`config.mk`:
```
export PLATFORM = ihp-sg13g2
export DESIGN_NAME = fetch_ctrl
export DESIGN_NICKNAME = d
export VERILOG_FILES = /design/src/rtl/cpu_pkg.sv /design/src/rtl/pc_counter.sv /design/src/rtl/fetch_ctrl.sv
export SDC_FILE = /design/constraint.sdc
export NUM_CORES = 1
export LEC_CHECK = 0
export ABC_AREA = 1
export BUFFER_PORTS_ARGS = -buffer_cell sg13g2_buf_2
export CORE_MARGIN = 22
export CORE_UTILIZATION = 40
export DETAILED_ROUTE_END_ITERATION = 10
export PLACE_DENSITY_LB_ADDON = 0.08
export REMOVE_ABC_BUFFERS = 1
export SYNTH_ARGS = -nofsm -noshare
export SYNTH_HDL_FRONTEND = slang
export SYNTH_SLANG_ARGS = --single-unit
```
`constraint.sdc`:
```
create_clock -name clk -period 1.7 [get_ports clk]
set_input_delay 0.17 -clock clk [delete_from_list [all_inputs] [get_ports clk]]
set_output_delay 0.17 -clock clk [all_outputs]
set_load 0.01 [all_outputs]
```
`src/rtl/cpu_pkg.sv`:
```
// Shared definitions for the 16-bit CPU: opcodes, instruction field positions
// and the fetch sequencer state encoding.
package cpu_pkg;

   localparam logic [3:0] OP_MOVI = 4'b0000;
   localparam logic [3:0] OP_MOV  = 4'b0001;
   localparam logic [3:0] OP_ADD  = 4'b0011;
   localparam logic [3:0] OP_JUMP = 4'b0111;
   localparam logic [3:0] OP_XOR  = 4'b1100;
   localparam logic [3:0] OP_XORI = 4'b1101;

   localparam int OP_HI  = 15;
   localparam int OP_LO  = 12;
   localparam int IMM_HI = 7;
   localparam int IMM_LO = 0;
   localparam int IMM_W  = IMM_HI - IMM_LO + 1;

   typedef enum logic [1:0] {
      ST_IDLE  = 2'd0,
      ST_REQ   = 2'd1,
      ST_WAIT  = 2'd2,
      ST_ISSUE = 2'd3
   } fetch_state_t;

   function automatic logic is_jump(input logic [15:0] word);
      return word[OP_HI:OP_LO] == OP_JUMP;
   endfunction

endpackage

```
`src/rtl/pc_counter.sv`:
```
// Program counter with wrap at PC_LAST. A jump target beyond PC_LAST is
// clamped to address 0 so no out-of-range address is ever presented.
module pc_counter
   import cpu_pkg::*;
#(
   parameter int PC_LAST = 10
) (
   input  logic             clk,
   input  logic             rst,
   input  logic             load,
   input  logic [IMM_W-1:0] target,
   input  logic             inc,
   output logic [15:0]      pc
);

   localparam logic [15:0] PC_MAX = 16'(PC_LAST);

   logic [15:0] target_ext;
   assign target_ext = {{(16-IMM_W){1'b0}}, target};

   // PC register: jump load takes priority over sequential increment
   always_ff @(posedge clk or negedge rst) begin
      if (!rst) begin
         pc <= '0;
      end else if (load) begin
         pc <= (target_ext <= PC_MAX) ? target_ext : '0;
      end else if (inc) begin
         pc <= (pc == PC_MAX) ? '0 : pc + 16'd1;
      end
   end

endmodule

```
`src/rtl/fetch_ctrl.sv`:
```
// Instruction-fetch sequencer: issues RAM reads at the PC, resolves jumps
// locally, hands other instructions to execute via valid/ready, and re-issues
// a fetch when the RAM fails to answer within WAIT_MAX cycles.
//
//   state    | meaning
//   ---------+------------------------------------------------------------
//   ST_IDLE  | parked, waiting for run
//   ST_REQ   | one-cycle fetch request at addr=PC, watchdog cleared
//   ST_WAIT  | waiting for en_ram_out; watchdog counting
//   ST_ISSUE | ir_valid high, holding ir until ex_ready
module fetch_ctrl
   import cpu_pkg::*;
#(
   parameter int PC_LAST  = 10,
   parameter int WAIT_MAX = 4
) (
   input  logic        clk,
   input  logic        rst,
   input  logic        run,
   output logic [15:0] addr,
   output logic        en_ram_in,
   input  logic [15:0] ins,
   input  logic        en_ram_out,
   output logic [15:0] ir,
   output logic        ir_valid,
   input  logic        ex_ready,
   output logic        fetch_fault
);

   localparam logic [3:0] WD_LAST = 4'(WAIT_MAX - 1);

   fetch_state_t state, state_nxt;
   logic [3:0]   wd_cnt;
   logic         pc_load, pc_inc, ir_load, wd_clr, wd_inc, fault_set;

   pc_counter #(.PC_LAST(PC_LAST)) u_pc (
      .clk    (clk),
      .rst    (rst),
      .load   (pc_load),
      .target (ins[IMM_HI:IMM_LO]),
      .inc    (pc_inc),
      .pc     (addr)
   );

   // State register
   always_ff @(posedge clk or negedge rst) begin
      if (!rst) state <= ST_IDLE;
      else      state <= state_nxt;
   end

   // Next-state and datapath controls
   always_comb begin
      state_nxt = state;
      pc_load   = 1'b0;
      pc_inc    = 1'b0;
      ir_load   = 1'b0;
      wd_clr    = 1'b0;
      wd_inc    = 1'b0;
      fault_set = 1'b0;
      unique case (state)
         ST_IDLE: begin
            if (run) state_nxt = ST_REQ;
         end
         ST_REQ: begin
            wd_clr    = 1'b1;
            state_nxt = ST_WAIT;
         end
         ST_WAIT: begin
            if (en_ram_out) begin
               if (is_jump(ins)) begin
                  pc_load   = 1'b1;
                  state_nxt = run ? ST_REQ : ST_IDLE;
               end else begin
                  ir_load   = 1'b1;
                  state_nxt = ST_ISSUE;
               end
            end else if (wd_cnt == WD_LAST) begin
               fault_set = 1'b1;
               state_nxt = ST_REQ;
            end else begin
               wd_inc = 1'b1;
            end
         end
         ST_ISSUE: begin
            if (ex_ready) begin
               pc_inc    = 1'b1;
               state_nxt = run ? ST_REQ : ST_IDLE;
            end
         end
         default: state_nxt = ST_IDLE;
      endcase
   end

   // Registered outputs and watchdog; strobes follow the upcoming state so
   // they line up with the state they belong to without combinational paths
   always_ff @(posedge clk or negedge rst) begin
      if (!rst) begin
         en_ram_in   <= 1'b0;
         ir_valid    <= 1'b0;
         ir          <= 16'h0000;
         fetch_fault <= 1'b0;
         wd_cnt      <= '0;
      end else begin
         en_ram_in <= (state_nxt == ST_REQ);
         ir_valid  <= (state_nxt == ST_ISSUE);
         if (ir_load)   ir          <= ins;
         if (fault_set) fetch_fault <= 1'b1;
         if (wd_clr)      wd_cnt <= '0;
         else if (wd_inc) wd_cnt <= wd_cnt + 4'd1;
      end
   end

endmodule

```
`ihp-sg13g2_excerpts/config.mk`:
```
# Excerpt of ihp-sg13g2/config.mk
# A value set with ?= is a default, which the design's own settings replace.
export DONT_USE_CELLS += \
sg13g2_lgcp_1 \
sg13g2_sighold \
sg13g2_slgcp_1 \
sg13g2_dfrbp_2
export IO_PLACER_V ?= Metal2
export IO_PLACER_H ?= Metal3
export MIN_ROUTING_LAYER    ?= Metal2
export MAX_ROUTING_LAYER    ?= Metal5
```
`ihp-sg13g2_excerpts/tech.lef`:
```
# Excerpt of ihp-sg13g2/lef/sg13g2_tech.lef
LAYER Metal1
  TYPE ROUTING ;
  DIRECTION HORIZONTAL ;
  PITCH 0.42 ;
  WIDTH 0.16 ;
END Metal1
LAYER Metal2
  TYPE ROUTING ;
  DIRECTION VERTICAL ;
  PITCH 0.48 ;
  WIDTH 0.20 ;
END Metal2
LAYER Metal3
  TYPE ROUTING ;
  DIRECTION HORIZONTAL ;
  PITCH 0.42 ;
  WIDTH 0.20 ;
END Metal3
LAYER Metal4
  TYPE ROUTING ;
  DIRECTION VERTICAL ;
  PITCH 0.48 ;
  WIDTH 0.20 ;
END Metal4
LAYER Metal5
  TYPE ROUTING ;
  DIRECTION HORIZONTAL ;
  PITCH 0.42 ;
  WIDTH 0.20 ;
END Metal5
# Excerpt of ihp-sg13g2/lef/sg13g2_stdcell.lef
SITE CoreSite
  CLASS CORE ;
  SIZE 0.48 BY 3.78 ;
END CoreSite
```
`ihp-sg13g2_excerpts/setRC.tcl`:
```
# Excerpt of ihp-sg13g2/setRC.tcl
# Resistance in kohm and capacitance in pF, per um of wire. Final timing uses extracted values instead.
set_layer_rc -layer Metal2 -resistance 2.53519E-03 -capacitance 1.69121E-04
set_layer_rc -layer Metal3 -resistance 1.54329E-03 -capacitance 1.82832E-04
set_layer_rc -layer Metal4 -resistance 6.31424E-04 -capacitance 1.66454E-04
set_layer_rc -layer Metal5 -resistance 6.84051E-04 -capacitance 8.57431E-05
set_wire_rc -signal -resistance 2.07259E-03 -capacitance 1.73072E-04
set_wire_rc -clock -resistance 2.48603E-03 -capacitance 1.44812E-04
```
`ihp-sg13g2_excerpts/cells.lib`:
```
/* Parts of the Liberty data used for synthesis and timing (excerpt, values as in the source).
   Cells: for some kinds of gate, the type with the most instances after synthesis. It also covers
   part of the worst setup path after synthesis. Some of that path's arcs have their delay table,
   with only the index points near the path's slews and loads. The other tables are samples, cut to
   their first index points. Everything else is left out. */
/* ihp-sg13g2/lib/sg13g2_stdcell_typ_1p20V_25C.lib */
library (sg13g2_stdcell_typ_1p20V_25C) {
  delay_model : table_lookup;
  capacitive_load_unit (1,pf);
  leakage_power_unit : "1pW";
  time_unit : "1ns";
  voltage_unit : "1V";
  nom_temperature : 25;
  nom_voltage : 1.2;
  operating_conditions (sg13g2_stdcell_typ_1p20V_25C) {
    process : 1;
    temperature : 25;
    voltage : 1.2;
  }
  lu_table_template (TIMING_DELAY_7x7ds1) {
    variable_1 : input_net_transition;
    variable_2 : total_output_net_capacitance;
  }
  power_lut_template (passive_POWER_7x1ds1) {
    variable_1 : input_transition_time;
  }
  cell (sg13g2_dfrbpq_1) {
    area : 48.9888;
    cell_leakage_power : 510.516;
    pin (Q) {
      direction : "output";
      function : "IQ";
      timing () {
        related_pin : "CLK";
        timing_sense : non_unate;
        timing_type : rising_edge;
        cell_rise (TIMING_DELAY_7x7ds1) {
          index_1 ("0.0186, 0.0966, 0.174");
          index_2 ("0.001, 0.0234");
          values ( \
            "0.156312, 0.221556", \
            "0.193883, 0.259702", \
            "0.219552, 0.28525" \
          );
        }
      }
    }
    pin (CLK) {
      direction : "input";
      capacitance : 0.00276968;
      internal_power () {
        rise_power (passive_POWER_7x1ds1) {
          index_1 ("0.0186, 0.0966, 0.174");
          values ( \
            "0.0110468, 0.0106605, 0.0106869" \
          );
        }
      }
    }
    pin (D) {
      direction : "input";
      capacitance : 0.00141962;
    }
    pin (RESET_B) {
      direction : "input";
      capacitance : 0.00508666;
    }
    ff (IQ,IQN) {
      clear : "RESET_B'";
      clocked_on : "CLK";
      next_state : "D";
    }
  }
  cell (sg13g2_inv_1) {
    area : 5.4432;
    cell_leakage_power : 63.0032;
    pin (Y) {
      direction : "output";
      function : "!(A)";
    }
    pin (A) {
      direction : "input";
      capacitance : 0.00286745;
    }
  }
  cell (sg13g2_inv_2) {
    area : 7.2576;
    pin (Y) {
      direction : "output";
      function : "!(A)";
      timing () {
        related_pin : "A";
        timing_sense : negative_unate;
        timing_type : combinational;
        cell_fall (TIMING_DELAY_7x7ds1) {
          index_1 ("0.174, 0.3294");
          index_2 ("0.001, 0.0468");
          values ( \
            "0.0429622, 0.15119", \
            "0.0539328, 0.201876" \
          );
        }
      }
    }
    pin (A) {
      direction : "input";
      capacitance : 0.00567488;
    }
  }
  cell (sg13g2_mux2_1) {
    area : 18.144;
    cell_leakage_power : 246.339;
    pin (X) {
      direction : "output";
      function : "(!S*A0)+(S*A1)";
    }
    pin (A0) {
      direction : "input";
      capacitance : 0.00278055;
    }
    pin (A1) {
      direction : "input";
      capacitance : 0.00288461;
    }
    pin (S) {
      direction : "input";
      capacitance : 0.00505031;
    }
  }
  cell (sg13g2_nand2_1) {
    area : 7.2576;
    cell_leakage_power : 81.2456;
    pin (Y) {
      direction : "output";
      function : "!(A*B)";
    }
    pin (A) {
      direction : "input";
      capacitance : 0.00288593;
    }
    pin (B) {
      direction : "input";
      capacitance : 0.00297812;
    }
  }
  cell (sg13g2_nand2_2) {
    area : 10.8864;
    pin (Y) {
      direction : "output";
      function : "!(A*B)";
      timing () {
        related_pin : "B";
        timing_sense : negative_unate;
        timing_type : combinational;
        cell_fall (TIMING_DELAY_7x7ds1) {
          index_1 ("0.0186, 0.0966, 0.174");
          index_2 ("0.001, 0.0468");
          values ( \
            "0.0335398, 0.133185", \
            "0.0573555, 0.170153", \
            "0.0707263, 0.201703" \
          );
        }
      }
    }
    pin (A) {
      direction : "input";
      capacitance : 0.00559162;
    }
    pin (B) {
      direction : "input";
      capacitance : 0.00571313;
    }
  }
  cell (sg13g2_nor2_1) {
    area : 7.2576;
    cell_leakage_power : 82.9235;
    pin (Y) {
      direction : "output";
      function : "!(A+B)";
    }
    pin (A) {
      direction : "input";
      capacitance : 0.00304068;
    }
    pin (B) {
      direction : "input";
      capacitance : 0.00291906;
    }
  }
  cell (sg13g2_nor3_2) {
    area : 16.3296;
    pin (Y) {
      direction : "output";
      function : "!(A+B+C)";
      timing () {
        related_pin : "C";
        timing_sense : negative_unate;
        timing_type : combinational;
        cell_rise (TIMING_DELAY_7x7ds1) {
          index_1 ("0.0186, 0.0966, 0.174");
          index_2 ("0.001, 0.0468");
          values ( \
            "0.0462979, 0.253526", \
            "0.0695274, 0.282839", \
            "0.0837911, 0.313448" \
          );
        }
      }
    }
    pin (A) {
      direction : "input";
      capacitance : 0.00575969;
    }
    pin (B) {
      direction : "input";
      capacitance : 0.0057518;
    }
    pin (C) {
      direction : "input";
      capacitance : 0.00557185;
    }
  }
}
```
## After elaboration in Yosys (flattened, before gate mapping)

Cells that the tools add are included.

- Add/subtract/negate cells: 2
- Magnitude comparators: 1
- Eq/ne operators: 8
- Multiplexer cells: 28
- Reductions and logical operators: 3

Operators with widths:

| cell | count |
|---|---|
| two-way mux 16 bit | 3 |
| adder 16 x 1 -> 16 bit, second input constant | 1 |
| equality test 16 x 4 -> 1 bit, second input constant | 1 |
| two-way mux 1 bit | 16 |
| two-way mux 2 bit | 5 |
| less-or-equal comparator 8 x 4 -> 1 bit, second input constant | 1 |
| two-way mux 4 bit | 2 |
| two-way mux 8 bit | 1 |
| case mux 2 bit (4 select lines) | 1 |
| equality test 2 bit, second input constant | 3 |
| adder 4 x 1 -> 4 bit, second input constant | 1 |
| equality test 2 x 1 -> 1 bit, second input constant | 2 |
| equality test 4 x 2 -> 1 bit, second input constant | 1 |
| equality test 4 x 3 -> 1 bit, second input constant | 1 |
| nonzero test 2 bit | 2 |
| zero test 2 bit | 1 |

- Bits in registers: 41
- Output and inout port bits: 35

## Logic depth before layout (Yosys ltp)

- Depth after elaboration: 6
- Gate-level depth with buffers: 12
- Depth with buffers taken out: 12

## By module

A second synthesis with hierarchy kept.

- Cell total of the unflattened synthesis: 246
- Area total of the unflattened synthesis: 3717.6 µm²

Modules (own cells, without submodules):

| module | instances | cells an instance | area each (µm²) |
|---|---|---|---|
| fetch_ctrl | 1 | 133 | 2130.1 |
| pc_counter | 1 | 113 | 1587.4 |

## Least setup slack after synthesis

OpenSTA, ideal clock, no wires.

- Path type: register -> register
- Start point: reg u_pc.pc[0]
- End point: reg u_pc.pc[14]
- Arrival: 1154 ps
- Data required time: 1582 ps
- Setup slack: 428 ps
- Cell stages (with the launch flop): 11
- Cells stage by stage: dfrbpq_1 > nand2_2 > nor2b_2 > nand2_2 > nor3_2 > nand4_1 > nor4_2 > inv_2 > nor2b_2 > nor2_1 > nor2_2

- Cells in the longest elaborated chain, start to end: 4

RTL lines:

| item | line | RTL |
|---|---|---|
| start: declaration | pc_counter.sv:13 | `output logic [15:0] pc` |
| start signal: assignment | pc_counter.sv:26 | `pc <= (target_ext <= PC_MAX) ? target_ext : '0;` |
| start signal: assignment | pc_counter.sv:28 | `pc <= (pc == PC_MAX) ? '0 : pc + 16'd1;` |
| adder 16 x 1 -> 16 bit or equality test 16 x 4 -> 1 bit (tied branches) | pc_counter.sv:28 |  |
| two-way mux 16 bit (*) | pc_counter.sv:28 |  |
| two-way mux 16 bit (*) | pc_counter.sv:27 | `end else if (inc) begin` |
| two-way mux 16 bit (*) | pc_counter.sv:25 | `end else if (load) begin` |

Every way passes the cells marked *; elsewhere a longest branch is shown, timed or not. The select of a mux whose other input is x is not followed.
A chain may end at the register's enable or synchronous reset.

## Final worst setup path

Same ends and word-level chain as after synthesis.

## Cells and area after synthesis, for the excerpt's cell types

Cells by type:

| library cell | count | area (µm²) |
|---|---|---|
| dfrbpq_1 | 41 | 2008.5 |
| nor2_1 | 23 | 166.9 |
| inv_1 | 22 | 119.8 |
| nand2_1 | 18 | 130.6 |
| mux2_1 | 15 | 272.2 |
| nand2_2 | 3 | 32.7 |
| nor3_2 | 2 | 32.7 |
| inv_2 | 2 | 14.5 |
| types not in the excerpt (15) | 63 | 618.6 |
| all cells | 189 | 3396.4 |

## Slew, load and delay along the worst setup path after synthesis

OpenSTA, ideal clock, no wires.

- Path type: register -> register
- Clock arrival at the launching flip-flop: 0.0000 ns

Arc by arc:

| library cell | timing arc | edges | slew at the input (ns) | load capacitance (pF) | cell delay (ns) | output arrival (ns) |
|---|---|---|---|---|---|---|
| dfrbpq_1 | CLK->Q | rise->rise | 0.0000 | 0.0218 | 0.2079 | 0.2079 |
| nand2_2 | B->Y | rise->fall | 0.0971 | 0.0112 | 0.0827 | 0.2906 |
| nor2b_2 | A->Y | fall->rise | 0.0563 | 0.0120 | 0.0750 | 0.3656 |
| nand2_2 | B->Y | rise->fall | 0.0727 | 0.0111 | 0.0741 | 0.4397 |
| nor3_2 | C->Y | fall->rise | 0.0534 | 0.0118 | 0.1063 | 0.5460 |
| nand4_1 | A->Y | rise->fall | 0.1163 | 0.0164 | 0.2187 | 0.7647 |
| nor4_2 | D->Y | fall->rise | 0.2178 | 0.0147 | 0.2005 | 0.9651 |
| inv_2 | A->Y | rise->fall | 0.2033 | 0.0055 | 0.0564 | 1.0216 |
| nor2b_2 | A->Y | fall->rise | 0.0421 | 0.0060 | 0.0522 | 1.0738 |
| nor2_1 | B->Y | rise->fall | 0.0468 | 0.0055 | 0.0417 | 1.1155 |
| nor2_2 | B->Y | fall->rise | 0.0407 | 0.0014 | 0.0382 | 1.1536 |

- Arrival: 1.1536 ns
- Data required time: 1.5816 ns
- Setup slack: 0.4279 ns

==> metrics.md <==
| Metric | Value |
|---|---|
| Crit path DAT | 1.58 ns |
| Share of layout cells above drive strength 1 | 0.292 |
| Antenna violations before repair | 0 |
| Data required time of the worst path | 1.82 ns |
| Worst slew pin tran | 0.261 ns |
| Routed via count | about 1500 |
| Die area | around 19000 µm² |
| Hold_buf cts | 0 |
| Area contributors post-synth | dfrbpq_1 59%, mux2_1 8.0%, nor2_1 4.9% |
| MaxCap Viol Count | 0 |
| Largest net degree at the start of global routing | 9 |
| First-pass GRT wire length | between 9000 and 10000 µm |
| Sequential share of the synthesized area | 0.591 |
| Mapped cell area | 3400 µm² |
| Clock Skew | 0.00356 ns |
| PD cells | around 740 nW/µm² |
| Fin Setup TNS | 0 ns |
| ANT nets after route | 0 |
| Commonest non-fill, non-tap cells in the layout | 56 x buf_2, 41 x dfrbpq_1, 29 x inv_1 |
| DIE WIDTH | 136 µm |
| Placement Rows | 24 |
| Final period util | 0.860 |
| Starting DRT DRC Count | 48 |
| Post-Syn Area per Cell | 18.0 µm² |
| CTS Sinks | 41 |
| Starting density of the core | 0.408 |
| Netlist cell types | 23 |
| First drt pass iteration count | 4 |
| Peak Freq | 0.684 GHz |
| Slowest-stage cell, CP | nand4_1 |
| Drt via density | 5.44 |
| Area Growth Syn to Fin | 21.2% |
| Crit-path leading delay family | simple AND/OR/NAND/NOR gates |
| RSZ-0062 raised after global routing | no |
| Pwr Total | approximately 3.0 mW |
| Final Instance Count excl. Fillers | 267 |
| Clk buf depth | 2 |
| Max-fanout violation count | 0 |
| Crit path largest cell delay | 0.27 ns |
| Grt ovf | 0 |
| # Post-CTS Setup Buffers | 0 |
| Cells after Synth | ~190 |
| Syn. warnings | 1 |
| Core footprint | between 8000 and 9000 µm² |
| Area of the multi-input gates | between 1000 and 1500 µm² |
| Metal2 wire length | 3560 µm |
| Crit path max fanout | 4 |
| Clock Latency Late Sink | 0.23 ns |
| Yosys top cell by area | dfrbpq_1 |
| Gpl congestion | 0.506 |
| Final net count | 283 |
| Relative slew margins | 0.896 |
| Vias in the first global route | 1538 |
| Final hold viol count | 0 |
| Post-cts sizing count | 0 |
| Detailed placement HPWL | a little over 5000 µm |
| Worst vdd ir | 4.55 mV |
| Yosys reg bits | 41 |
| Fillcell total | just over 500 |
| Worst Setup Path Type | register to register |
| Die span in y | 136 µm |
| Status | finished, final reports clean |
| Port bufs | 55 |
| Total CTS buffers | 9 |
| H-tree levels | 3 |
| WL Metal4 | approximately 70 µm |
| Post-placement cell count | roughly 250 |
| Final Max Tran Viols | 0 |
| Clk root buf | buf_4 |
| Top-area cell type share of the netlist area | 0.591 |
| Clock-pin slew on the worst setup and hold paths | 0.04 ns |
| CTS tree | done |
| Total Wirelength | 6530 µm |
| Worst min path class | input pin to register |
| GRT Total Usage | 0.0515 |
| Metal3 wire length | 2900 µm |
| # diodes | 0 |
| CP endpoint kind | register |
| DR WL/cell | ~24 µm |
| Most common cell after layout, fill and taps aside | buf_2 |
| Final-report setup violation count | 0 |
| # IOs | between 50 and 60 |
| Drt drc | 0 |
| Crit-path cells | nand2_2, nor2b_2, nand2_2, nor3_2, nand4_1, nor4_2, inv_2, nor2b_2, nor2_1, nor2_2 |
| Final worst path period need | 1.46 ns |
| Tapcell count | 0 |
| Buf/Inv on CP | 1 |
| Leak | 279 nW |
| Critical path launch point type | register |
| Register area | 2010 µm² |
area by class of cell:
cell class / count / area share
clock buffer: 9 / 0.0317
timing repair buffer: 65 / 0.139
inverter: 24 / 0.0326
multi-input combinational: 121 / 0.299
clock inverter: 7 / 0.00926
sequential: 41 / 0.488
Yosys cell counts:
| cell | number |
|---|---|
| a21o_1 | 1 |
| a21oi_1 | 5 |
| a22oi_1 | 3 |
| and2_1 | 2 |
| buf_1 | 3 |
| dfrbpq_1 | 41 |
| inv_1 | 22 |
| inv_2 | 2 |
| mux2_1 | 15 |
| nand2_1 | 18 |
| nand2_2 | 3 |
| nand2b_1 | 2 |
| nand3_1 | 8 |
| nand4_1 | 4 |
| nor2_1 | 23 |
| nor2_2 | 1 |
| nor2b_1 | 5 |
| nor2b_2 | 4 |
| nor3_1 | 16 |
| nor3_2 | 2 |
| nor4_1 | 4 |
| nor4_2 | 1 |
| o21ai_1 | 4 |
through the flow:
stage | worst slack, ns | instance area (µm²) | util | hold slack (ns)
2_1_floorplan | 0.428 | 3370 | - | 0.264
3_3_place_gp | 0.331 | 3950 | 0.475 | 0.275
3_5_place_dp | 0.264 | 3950 | 0.475 | 0.277
4_1_cts | 0.255 | 4120 | 0.495 | 0.117
5_1_grt | 0.105 | 4120 | 0.495 | 0.0982
6_report | 0.238 | 4120 | 0.495 | 0.128
report_power, final:
group          internal [mW]  total, mW  switching [mW]
combinational          0.384      0.738           0.353
clock                  0.207      0.430           0.223
sequential              1.75       1.87           0.120
total                   2.34       3.04           0.696
per-layer routing:
layer | global-route usage | part of all wire | vias up
Metal1 | - | - | 812
Metal5 | 0 | 0 | -
Metal2 | 0.128 | 0.55 | 631
Metal3 | 0.0831 | 0.44 | 10
Metal4 | 0 | 0.011 | 0
sequential cells by signal, summed over array words and instances, names as in the netlist:
register and flops:
u_pc.pc 16, wd_cnt 4, fetch_fault 1, ir 16
state 2, ir_valid 1, en_ram_in 1
final timing paths:
check,cells after the start,slack (ns),to,from
max,10,0.24,u_pc.pc[14]$_DFFE_PN0P_,u_pc.pc[0]$_DFFE_PN0P_
min,2,0.13,ir[10]$_DFFE_PN0P_,ins[10]
max reg2reg,10,0.24,u_pc.pc[14]$_DFFE_PN0P_,u_pc.pc[0]$_DFFE_PN0P_
min reg2reg,1,0.29,fetch_fault$_DFFE_PN0P_,fetch_fault$_DFFE_PN0P_
max in group asynchronous,3,1.07,ir[1]$_DFFE_PN0P_,rst
min in group asynchronous,1,0.15,wd_cnt[3]$_DFFE_PN0P_,rst
kinds of logic after synthesis:
group                  after synthesis  synth area share
AO/OA/AOI/OAI                       13            0.0374
buffers and inverters               27            0.0459
flip-flops                          41             0.591
multiplexers                        15            0.0801
AND/OR/NAND/NOR                     93             0.245
Note: power is estimated with default switching activity, not from simulation.
